`src/rtl/obi_ram_arbiter.sv`:
```
// obi_ram_arbiter
//   Two-to-one OBI arbiter sharing a single-port testbench memory between the
//   core's instruction-fetch and data interfaces. One address phase at a time
//   is forwarded to the memory port; in-order responses are routed back to
//   their requester through a small FIFO of requester IDs. Data has priority,
//   and a starvation counter forces an instruction win after STARVE_LIMIT
//   consecutive losses.
//
//   Ports
//     clk_i, rst_i                  clock, synchronous active-high reset
//     instr_*                       instruction OBI port (read-only)
//     data_*                        data OBI port (load/store)
//     mem_*                         memory-side OBI port
//     outstanding_o                 response-routing FIFO occupancy
//     protocol_err_o                sticky: response seen with FIFO empty
module obi_ram_arbiter #(
    parameter int unsigned MAX_OUTSTANDING = 2,
    parameter int unsigned STARVE_LIMIT    = 4
) (
    input  logic                                   clk_i,
    input  logic                                   rst_i,

    input  logic                                   instr_req_i,
    output logic                                   instr_gnt_o,
    input  logic [31:0]                            instr_addr_i,
    output logic                                   instr_rvalid_o,
    output logic [31:0]                            instr_rdata_o,
    output logic                                   instr_err_o,

    input  logic                                   data_req_i,
    output logic                                   data_gnt_o,
    input  logic [31:0]                            data_addr_i,
    input  logic                                   data_we_i,
    input  logic [3:0]                             data_be_i,
    input  logic [31:0]                            data_wdata_i,
    output logic                                   data_rvalid_o,
    output logic [31:0]                            data_rdata_o,
    output logic                                   data_err_o,

    output logic                                   mem_req_o,
    input  logic                                   mem_gnt_i,
    output logic [31:0]                            mem_addr_o,
    output logic                                   mem_we_o,
    output logic [3:0]                             mem_be_o,
    output logic [31:0]                            mem_wdata_o,
    input  logic                                   mem_rvalid_i,
    input  logic [31:0]                            mem_rdata_i,
    input  logic                                   mem_err_i,

    output logic [$clog2(MAX_OUTSTANDING+1)-1:0]   outstanding_o,
    output logic                                   protocol_err_o
);

    localparam int unsigned CNT_W = $clog2(MAX_OUTSTANDING + 1);
    localparam int unsigned PTR_W = (MAX_OUTSTANDING > 1) ? $clog2(MAX_OUTSTANDING) : 1;
    localparam int unsigned STV_W = $clog2(STARVE_LIMIT + 1);

    localparam logic [CNT_W-1:0] CNT_FULL  = CNT_W'(MAX_OUTSTANDING);
    localparam logic [PTR_W-1:0] PTR_LAST  = PTR_W'(MAX_OUTSTANDING - 1);
    localparam logic [STV_W-1:0] STARVE_MAX = STV_W'(STARVE_LIMIT);

    localparam logic ID_I = 1'b0;
    localparam logic ID_D = 1'b1;

    typedef enum logic [1:0] {IDLE, HOLD_I, HOLD_D} state_e;
    typedef enum logic [1:0] {SEL_NONE, SEL_I, SEL_D} sel_e;

    state_e             state_q, state_d;
    sel_e               sel;
    logic [CNT_W-1:0]   cnt_q, cnt_d;
    logic [PTR_W-1:0]   wr_ptr_q, wr_ptr_d;
    logic [PTR_W-1:0]   rd_ptr_q, rd_ptr_d;
    logic               fifo_q [MAX_OUTSTANDING];
    logic               fifo_d [MAX_OUTSTANDING];
    logic [STV_W-1:0]   starve_q, starve_d;
    logic               perr_q, perr_d;

    logic full, empty, head, push, pop;

    assign full  = (cnt_q == CNT_FULL);
    assign empty = (cnt_q == '0);
    assign head  = fifo_q[rd_ptr_q];

    function automatic logic [PTR_W-1:0] ptr_inc(input logic [PTR_W-1:0] p);
        return (p == PTR_LAST) ? '0 : p + PTR_W'(1);
    endfunction

    // State register
    always_ff @(posedge clk_i) begin
        if (rst_i) state_q <= IDLE;
        else       state_q <= state_d;
    end

    // Next-state logic
    always_comb begin
        state_d = state_q;
        case (state_q)
            IDLE: begin
                if (!mem_gnt_i) begin
                    if (sel == SEL_I)      state_d = HOLD_I;
                    else if (sel == SEL_D) state_d = HOLD_D;
                end
            end
            HOLD_I, HOLD_D: if (mem_gnt_i) state_d = IDLE;
            default: state_d = IDLE;
        endcase
    end

    // Output logic: selection, address-phase mux, grant and response routing
    always_comb begin
        sel = SEL_NONE;
        case (state_q)
            HOLD_I: sel = SEL_I;
            HOLD_D: sel = SEL_D;
            default: begin
                if (!full) begin
                    if (instr_req_i && starve_q == STARVE_MAX) sel = SEL_I;
                    else if (data_req_i)                       sel = SEL_D;
                    else if (instr_req_i)                      sel = SEL_I;
                end
            end
        endcase

        mem_req_o   = (sel != SEL_NONE) && !rst_i;
        mem_addr_o  = '0;
        mem_we_o    = 1'b0;
        mem_be_o    = '0;
        mem_wdata_o = '0;
        if (sel == SEL_D) begin
            mem_addr_o  = data_addr_i;
            mem_we_o    = data_we_i;
            mem_be_o    = data_be_i;
            mem_wdata_o = data_wdata_i;
        end else if (sel == SEL_I) begin
            mem_addr_o  = instr_addr_i;
            mem_be_o    = '1;
        end

        instr_gnt_o    = mem_gnt_i && mem_req_o && (sel == SEL_I);
        data_gnt_o     = mem_gnt_i && mem_req_o && (sel == SEL_D);
        instr_rvalid_o = pop && (head == ID_I) && !rst_i;
        data_rvalid_o  = pop && (head == ID_D) && !rst_i;
    end

    assign instr_rdata_o  = mem_rdata_i;
    assign instr_err_o    = mem_err_i;
    assign data_rdata_o   = mem_rdata_i;
    assign data_err_o     = mem_err_i;
    assign outstanding_o  = cnt_q;
    assign protocol_err_o = perr_q;

    // FIFO, starvation counter and sticky protocol error
    assign push = mem_req_o && mem_gnt_i;
    assign pop  = mem_rvalid_i && !empty;

    always_comb begin
        fifo_d   = fifo_q;
        wr_ptr_d = wr_ptr_q;
        rd_ptr_d = rd_ptr_q;
        cnt_d    = cnt_q;
        if (push) begin
            fifo_d[wr_ptr_q] = (sel == SEL_D) ? ID_D : ID_I;
            wr_ptr_d         = ptr_inc(wr_ptr_q);
        end
        if (pop) rd_ptr_d = ptr_inc(rd_ptr_q);
        case ({push, pop})
            2'b10:   cnt_d = cnt_q + CNT_W'(1);
            2'b01:   cnt_d = cnt_q - CNT_W'(1);
            default: cnt_d = cnt_q;
        endcase

        starve_d = starve_q;
        if (!instr_req_i || instr_gnt_o) starve_d = '0;
        else if (starve_q != STARVE_MAX) starve_d = starve_q + STV_W'(1);

        perr_d = perr_q || (mem_rvalid_i && empty);
    end

    always_ff @(posedge clk_i) begin
        if (rst_i) begin
            wr_ptr_q <= '0;
            rd_ptr_q <= '0;
            cnt_q    <= '0;
            starve_q <= '0;
            perr_q   <= 1'b0;
        end else begin
            wr_ptr_q <= wr_ptr_d;
            rd_ptr_q <= rd_ptr_d;
            cnt_q    <= cnt_d;
            starve_q <= starve_d;
            perr_q   <= perr_d;
        end
    end

    // ID storage needs no reset: entries are only read once counted valid
    always_ff @(posedge clk_i) begin
        fifo_q <= fifo_d;
    end

endmodule
```
`config.mk`:
```
export PLATFORM = ihp-sg13g2
export DESIGN_NAME = obi_ram_arbiter
export DESIGN_NICKNAME = d
export VERILOG_FILES = /design/src/rtl/obi_ram_arbiter.sv
export SDC_FILE = /design/constraint.sdc
export NUM_CORES = 1
export LEC_CHECK = 0
export ABC_AREA = 1
export BUFFER_PORTS_ARGS = -buffer_cell sg13g2_buf_2
export CAP_MARGIN = 20
export CORE_MARGIN = 35
export CORE_UTILIZATION = 29
export DETAILED_ROUTE_END_ITERATION = 10
export PLACE_DENSITY = 0.79
export SYNTH_ARGS = -nofsm -noshare
export SYNTH_HDL_FRONTEND = slang
export SYNTH_SLANG_ARGS = --single-unit
export TNS_END_PERCENT = 50
```
`constraint.sdc`:
```
create_clock -name clk_i -period 1.2 [get_ports clk_i]
set_clock_uncertainty 0.1 [all_clocks]
set_input_delay 0.12 -clock clk_i [delete_from_list [all_inputs] [get_ports clk_i]]
set_output_delay 0.12 -clock clk_i [all_outputs]
set_load 0.02 [all_outputs]
```
Word level (Yosys, flattened, before mapping)

Cells that the tools add are included.
W data, S select, Z words.

Register bits after elaboration: 12
Bits of input ports: 140
Output and inout port bits: 143
Logic and storage cells: 81

Add/subtract/negate cells: 5
Order comparisons: 3
Equality and inequality tests: 12
Mux-type cells: 26
Bitwise operators: 3
Reductions and logical operators: 24

Operators with widths:

| kind                  | number |
|---|---|
| $mux W32              | 3 |
| $mux W2               | 7 |
| $logic_and A1 B1 Y1   | 12 |
| $pmux W2 S2           | 3 |
| $mux W1               | 9 |
| $eq A2 B2 Y1 const B  | 4 |
| $mux W4               | 2 |
| $eq A2 B1 Y1 const B  | 3 |
| $ne A3 B3 Y1 const B  | 2 |
| $ge A2 B2 Y1 const B  | 2 |
| $logic_not A2 Y1      | 2 |
| $ne A2 B2 Y1 const B  | 2 |
| $not A1 Y2            | 2 |
| $reduce_bool A2 Y1    | 2 |
| $reduce_or A2 Y1      | 2 |
| $add A3 B1 Y3 const B | 1 |
| $eq A3 B3 Y1 const B  | 1 |
| $logic_not A1 Y1      | 3 |
| $reduce_and A3 Y1     | 1 |
| $add A1 B1 Y1 const B | 2 |
| $add A2 B1 Y2 const B | 1 |
| $bwmux W2             | 1 |
| $logic_or A1 B1 Y1    | 2 |
| $lt A2 B1 Y1 const B  | 1 |
| other kinds (3)       | 3 |

Depth between registers and ports, before layout

Gate-level depths: netlist of run 1.

Word-level depth: 11
Depth in mapped cells: 12
Depth with buffers taken out: 11

Least setup slack after synthesis of run 1

No wires, ideal clock.

Kind: register to register
Start point: register cnt_q[0], in the netlist outstanding_o[0]
End point: register starve_q[2]
Library setup time: 0.117 ns
Arrival time: 1.175 ns
Required time: 0.983 ns
Setup slack: -0.192 ns
Stages on the path, launching flop included: 12
Buffers on the path: 1
Clock period less this slack: 1.392 ns
Cell sequence: dfrbpq_1 -> inv_1 -> nand2_1 -> nand3_1 -> nor2_1 -> nor2b_1 -> buf_2 -> nand2_2 -> nand3_1 -> nor2_2 -> nor3_2 -> and2_1

Cells in the longest elaborated chain, start to end: 9
Elaborated cells on any way between the ends: 10
Classes of those cells: 2 x eq/ne; 2 x mux; 6 x reduce/logical

Ends and longest elaborated chain:

| item                                | line | source |
|---|---|---|
| from (decl)                         | 70   | `logic [CNT_W-1:0] cnt_q, cnt_d;` |
| from (signal assigned)              | 189  | `cnt_q <= cnt_d;` |
| $eq A2 B2 Y1 *                      | 80   | `assign full = (cnt_q == CNT_FULL);` |
| $mux W2 *                           | 116  | `if (!full) begin` |
| $pmux W2 S2 *                       | 112  | `case (state_q)` |
| $reduce_bool A2 Y1                  | 124  | `mem_req_o = (sel != SEL_NONE) && !rst_i;` |
| $logic_and A1 B1 Y1                 | 124  |  |
| $logic_and A1 B1 Y1                 | 139  | `instr_gnt_o = mem_gnt_i && mem_req_o && (sel == SEL_I);` |
| $logic_and A1 B1 Y1 *               | 139  |  |
| net instr_gnt_o                     | 24   | `output logic instr_gnt_o,` |
| $logic_or A1 B1 Y1 *                | 173  | `if (!instr_req_i \|\| instr_gnt_o) starve_d = '0;` |
| $reduce_or A2 Y1 (no source line) * | --   |  |
| to (signal assigned)                | 190  | `starve_q <= starve_d;` |
| to (decl)                           | 75   | `logic [STV_W-1:0] starve_q, starve_d;` |

The timed path passes the listed nets; every way through them passes the cells marked *.
A chain may end at the register's enable or synchronous reset.

Final worst setup path of run 1

Start point: register starve_q[1]
End point: output port mem_addr_o[20]

Cells in the longest elaborated chain, start to end: 8
Elaborated cells on any way between the ends: 9
Classes of those cells: 3 x eq/ne; 5 x mux; 1 x reduce/logical

Ends and longest elaborated chain:

| item                  | line | source |
|---|---|---|
| $eq A3 B3 Y1 *        | 117  | `if (instr_req_i && starve_q == STARVE_MAX) sel = SEL_I;` |
| $logic_and A1 B1 Y1 * | 117  |  |
| $mux W2 *             | 117  |  |
| $mux W2 *             | 116  |  |
| $pmux W2 S2 *         | 112  |  |
| $eq A2 B1 Y1          | 134  | `end else if (sel == SEL_I) begin` |
| $mux W32              | 134  |  |
| $mux W32 *            | 129  | `if (sel == SEL_D) begin` |
| to (decl)             | 42   | `output logic [31:0] mem_addr_o,` |

Every way passes the cells marked *; elsewhere a longest branch is shown, timed or not.

==> qor.yml, run 1 <==
finalSetupTns_ps: -15730
grt_pass1_vias: 2224
postSynthAreaPerCell_sq_um: 9.503
clock.fmax_mhz: 701.5
yosysSeqAreaShare: 0.2069
final_cells: 473
rsz0062_at_grt: "yes"
setup_slack_ps: -225.6
drcViolationCount: 0
combPwrFrac: 0.741
tap_cells: 0
vias: 2209
cts.sink_count: 12
path_depth: 9
drt-vias-per-instance: 4.670
violations: "negative setup slack"
routed_wirelength_um: 14500
yosysUniqueCellTypes: 25
finish.utilization: 0.5443
slowest_stage: "dfrbpq_1"
crit_end: "mem_addr_o[20]"
first_pass_iters: 4
crit_path_start_kind: "flip-flop"
status: "finished with violations"
grt_overflow_total: 0
cp.arrival_ps: 1210
reg2reg_from: "starve_q[1]"
path_clk_slew_ps: 50
finalMaxSlewViolations: 0
start_util: 0.3041
setup_viol: 82
period_needed_ps: 1426
grt_start_max_net_pins: 9
ios: 283
routedWlPerCell_um: 30.65
grt_util_all_layers: 0.06244
mostFrequentLayoutCells: "buf_2 (186), o21ai_1 (42), inv_1 (41), nor2b_1 (31), buf_1 (30)"
crit_start: "starve_q[1]"
cts_tree: "built"
ff2ff_setup_slack_ps: -180
hold_viol_final: 0
max_stage_delay_ps: 190
ys_warn_count: 1
htree_num_levels: 1
crit_family: "simple AND/OR/NAND/NOR gates"
drtAntennaViolNets: 0
cts-root-buf: "buf_4"
p_seq_frac: 0.205
p_int_mw: 2.003
cts_buffer_depth: 2
tightestPinTransition_ps: 226.2
min_path_type: "in2reg"
dp_hpwl_um: 12660
clkLatencyLatePin_ps: 170
nets: 614
place.gp.congestion: 0.6468
grt_pass1_wl_um: 18680
slew_headroom: 0.9098
path_cells: "nor2_2 -> nand2_2 -> nand2_2 -> nor2b_2 -> nor2b_2 -> buf_8 -> buf_16 -> o21ai_1 -> buf_2"
timing_worst_setup_path_type: "reg2out"
crit_fanout: 8
antenna_found_initial: 0
required_ps: 980
p_clk_frac: 0.054
end_kind: "primary output"
numPortBuffers: 183
path_buf_inv: 3
drv_fanout: 0
antennaDiodeCount: 0
drtIter0Drc: 125
dieArea_sq_um: 28560
regToRegEndpoint: "state_q[1]"
p_leak_nw: 310.5
rows: 25
final_common_cell: "buf_2"
pwr_density_cell_nw_per_um2: 683.1
cap_violations: 0
period_share: 1.188
place_inst: 454
final_cell_area_sq_um: 5086
syn_area_sq_um: 2841
area_growth_pct: 78.99
numCtsBuffers: 3
layout-drive-gt1-share: 0.5539
ir_worst_vdd_mv: 7.839
place_area_sq_um: 4405
swShare: 0.4235
rr_worst_depth: 14
netlist_instances: 299
die_x_um: 169.0
die_y_um: 169.0
p_total_mw: 3.474
synth_seq_cells: 12
core_area_sq_um: 9344
power.switching_mw: 1.471
==> state kept, by name, indices dropped and copies added (netlist names) <==
name	count
outstanding_o	2
starve_q	3
wr_ptr_q	1
fifo_q	2
rd_ptr_q	1
protocol_err_o	1
state_q	2
==> logic make-up (layout without fill, tap and decap cells) <==
group | after synthesis | after routing | synth area share
buffers and inverters | 124 | 287 | 0.2886
and+or+nand+nor | 110 | 110 | 0.3301
AOI/OAI and AO/OA | 49 | 49 | 0.1564
DFF | 12 | 12 | 0.2069
xor gates and xnor gates | 3 | 3 | 0.01533
other | 1 | 12 | 0.002554
==> synthesized netlist by cell type (all sizes together) <==
| cell | instances | area share |
|---|---|---|
| buf | 78 | 0.20 |
| nand2 | 48 | 0.13 |
| inv | 46 | 0.089 |
| o21ai | 42 | 0.13 |
| nor2b | 36 | 0.12 |
| dfrbpq | 12 | 0.21 |
| nor2 | 8 | 0.023 |
| a21oi | 7 | 0.022 |
| nand2b | 5 | 0.018 |
| nand3 | 5 | 0.016 |
| nor3 | 3 | 0.012 |
| nand4 | 2 | 0.0077 |
| xnor2 | 2 | 0.010 |
| and2 | 1 | 0.0032 |
| and3 | 1 | 0.0045 |
| nand3b | 1 | 0.0045 |
| tiehi | 1 | 0.0026 |
| xor2 | 1 | 0.0051 |
==> worst register-to-register path: cells and delay by family (launching register included) <==
family	cells	stage delay, ps
buffers and inverters	8	550
AND/OR/NAND/NOR	5	380
flip-flops	1	190
AO/OA/AOI/OAI	1	60
==> power by group through the flow <==
stage / logic (mW) / registers (mW) / clock network [mW]
final: 2.57 / 0.712 / 0.188
after global routing: 2.74 / 0.719 / 0.210
after CTS: 2.30 / 0.704 / 0.193
after detailed placement: 2.05 / 0.711 / 0
after global placement: 2.01 / 0.706 / 0
after floorplan: 1.12 / 0.730 / 0
==> layer usage <==
metal   vias up  wire [um]  global-route usage
Metal1     1184          -                   -
Metal2      960       7151              0.1399
Metal3       65       6973              0.1099
Metal4        0        374            0.003081
Metal5        -          0                   0
==> worst min-delay path by stage <==
stage | startpoint | to | slack [ps] | cells after the start
after floorplan | rst_i | outstanding_o[1] | 70 | 1
after global placement | mem_rdata_i[31] | data_rdata_o[31] | 140 | 0
after detailed placement | mem_rdata_i[31] | data_rdata_o[31] | 140 | 0
after CTS | mem_rvalid_i | protocol_err_o | 30 | 3
after global routing | mem_rvalid_i | protocol_err_o | 40 | 3
final | mem_rvalid_i | protocol_err_o | 30 | 3
==> layout make-up <==
cell class	instances	area (sq um)
fillers	557	4258
repair buffers	237	2533
multi-input cells	162	1551
flip-flops and latches	12	596.9
inverters	46	266.7
tie cells	12	87.09
clock buffers	4	50.80
==> what timing repair did <==
item | in CTS | in global routing
setup endpoints to repair | 81 | 81
setup buffers | 7 | 8
gates resized for setup | 39 | 39
hold buffers | 0 | 0
pin swaps | 7 | 13
==> metrics by stage <==
| stage | hold slack (ps) | setup slack [ps] |
|---|---|---|
| finish | 31.18 | -225.6 |
| global route | 37.25 | -317.7 |
| CTS | 28.66 | -194.3 |
| global placement | 140.1 | -103.7 |
| detailed placement | 140.1 | -157.6 |
| floorplan | 72.68 | -112.4 |
Note: power is estimated with default switching activity, not from simulation.
==> run 2, diff against run 1 <==
--- a/config.mk
+++ b/config.mk
@@ -7,10 +7,10 @@
 export LEC_CHECK = 0
 export ABC_AREA = 1
 export BUFFER_PORTS_ARGS = -buffer_cell sg13g2_buf_2
-export CAP_MARGIN = 20
 export CORE_MARGIN = 35
 export CORE_UTILIZATION = 29
 export DETAILED_ROUTE_END_ITERATION = 10
+export GPL_TIMING_DRIVEN = 0
 export PLACE_DENSITY = 0.79
 export SYNTH_ARGS = -nofsm -noshare
 export SYNTH_HDL_FRONTEND = slang
==> constraint.sdc (replaced) <==
create_clock -name clk_i -period 1.2 [get_ports clk_i]
set_clock_uncertainty 0.1 [all_clocks]
set_input_delay 0 -clock clk_i [delete_from_list [all_inputs] [get_ports clk_i]]
set_output_delay 0 -clock clk_i [all_outputs]
set_load 0.02 [all_outputs]
==> run 2 against run 1 <==
Against the previous run:
- the flow still finishes with violations (negative setup slack)
- cell area grew 26%
- die area is the same
- non-clock buffer count grew 138
- wire length grew 47%
- sequential power is essentially flat
- utilization grew 14 points
- register-to-register slack lost 60 ps
- power grew 13%
- clock power is essentially flat
- via count grew 31%
- final cell count grew 29%
- largest cell class unchanged
- largest power group unchanged
==> qor.yml, run 2 (synthesis gave the netlist of run 1 again) <==
setup_slack_ps: -239.7
antenna_found_initial: 0
cap_violations: 0
p_leak_nw: 249.9
grt_pass1_wl_um: 27360
period_needed_ps: 1440
cts_tree: "built"
drtIter0Drc: 226
place.gp.congestion: 0.6454
first_pass_iters: 4
timing_worst_setup_path_type: "reg2reg"
grt_start_max_net_pins: 9
crit_top_cell: "nand2_2"
path_cells: "nor2_2 -> nand2_2 -> nand2_2 -> nor2b_2 -> nor2b_2 -> buf_2 -> nand2_2 -> nand3_1 -> buf_4 -> buf_2 -> inv_2 -> nand2b_2 -> o21ai_1"
final_cells: 611
slew_headroom: 0.9386
dp_slack_ps: -343.5
required_ps: 1140
path_clk_slew_ps: 50
drtAntennaViolNets: 0
cts-root-buf: "buf_4"
die_y_um: 169.0
cts.sink_count: 12
grt_overflow_total: 0
cp.arrival_ps: 1380
p_total_mw: 3.917
tightestPinTransition_ps: 154.0
finalMaxSlewViolations: 0
drv_fanout: 0
layout-drive-gt1-share: 0.5352
crit_fanout: 4
hold_slack_ps: 28.79
tap_cells: 0
area_growth_pct: 124.8
dp_hpwl_um: 18920
min_path_type: "in2reg"
routedWlPerCell_um: 34.99
antennaDiodeCount: 0
core_area_sq_um: 9344
place_inst: 570
end_kind: "flip-flop"
grt_pass1_vias: 2745
wl_metal4_um: 695
period_share: 1.200
vias: 2891
regMostFlops: "starve_q"
max_stage_delay_ps: 200
pwr_density_cell_nw_per_um2: 613.1
finish.utilization: 0.6837
setup_viol: 79
violations: "negative setup slack"
ios: 283
rows: 25
crit_start: "starve_q[1]"
clock.fmax_mhz: 694.6
htree_num_levels: 1
drcViolationCount: 0
die_x_um: 169.0
rsz0062_at_grt: "yes"
nets: 752
slowest_stage: "dfrbpq_2"
drt-vias-per-instance: 4.732
start_util: 0.3041
dieArea_sq_um: 28560
largest_reg_flops: 3
cts_buffer_depth: 2
n_fill_cell: 488
clkLatencyLatePin_ps: 170
wl_metal3_um: 8952
status: "finished with violations"
wl_metal2_um: 11730
final_common_cell: "buf_2"
ir_worst_vdd_mv: 16.92
hp-start: "instr_req_i"
numPortBuffers: 249
routed_wirelength_um: 21380
reg2reg_from: "starve_q[1]"
crit_path_start_kind: "flip-flop"
grt_util_all_layers: 0.09383
hold_viol_final: 0
numCtsBuffers: 3
mostFrequentLayoutCells: "buf_2 (256), buf_1 (90), inv_1 (43), o21ai_1 (42), nand2_1 (32)"
[run 2: worst paths after layout]
check | cells after the start | to | slack [ps]
max | 13 | fifo_q[1] | -240
min | 4 | starve_q[2] | 30
max reg2reg | 13 | fifo_q[1] | -240
min reg2reg | 2 | fifo_q[0] | 200
[run 2: timing repair]
item / 4_1_cts / 5_1_grt
gates resized for setup: 59 / 37
pin swaps: 8 / 17
hold endpoints to repair: 5 / 0
hold buffers: 4 / 0
endpoints found under the setup margin: 80 / 80
cloned: 0 / 0
setup buffers: 25 / 11
[run 2: worst max-delay path: cells and delay by family, from the launching register on]
family	cells	cell delay (ps)
DFF	1	200
AOI/OAI and AO/OA	1	90
buffers and inverters	4	320
and+or+nand+nor	8	590
[run 2: cell type report]
cell class | count | area [sq um] | share of cell area
Sequential cell | 12 | 598.8 | 0.09372
Tie cell | 12 | 87.09 | 0.01363
Multi-Input combinational cell | 162 | 1526 | 0.2389
Timing Repair Buffer | 298 | 3132 | 0.4902
Inverter | 46 | 270.3 | 0.04232
Clock buffer | 4 | 50.80 | 0.007952
Buffer | 77 | 723.9 | 0.1133
[run 2: metal layers]
layer	part of all wire	up-vias	GRT usage
Metal4	0.033	0	0.001232
Metal2	0.55	1331	0.2440
Metal5	0	-	0
Metal1	-	1468	-
Metal3	0.42	92	0.1412
[run 2: report_power, final]
group / internal [mW] / switching (mW)
combinational: 1.47 / 1.55
clock: 0.101 / 0.0859
sequential: 0.666 / 0.0473
total: 2.24 / 1.68
[run 2: metrics by stage]
stage | setup TNS [ps] | instance area, sq um
3_5_place_dp | -9702 | 5278
6_report | -11120 | 6389
4_1_cts | -8345 | 5982
5_1_grt | -18590 | 6389
3_3_place_gp | -5539 | 5198
2_1_floorplan | -447.2 | 2939
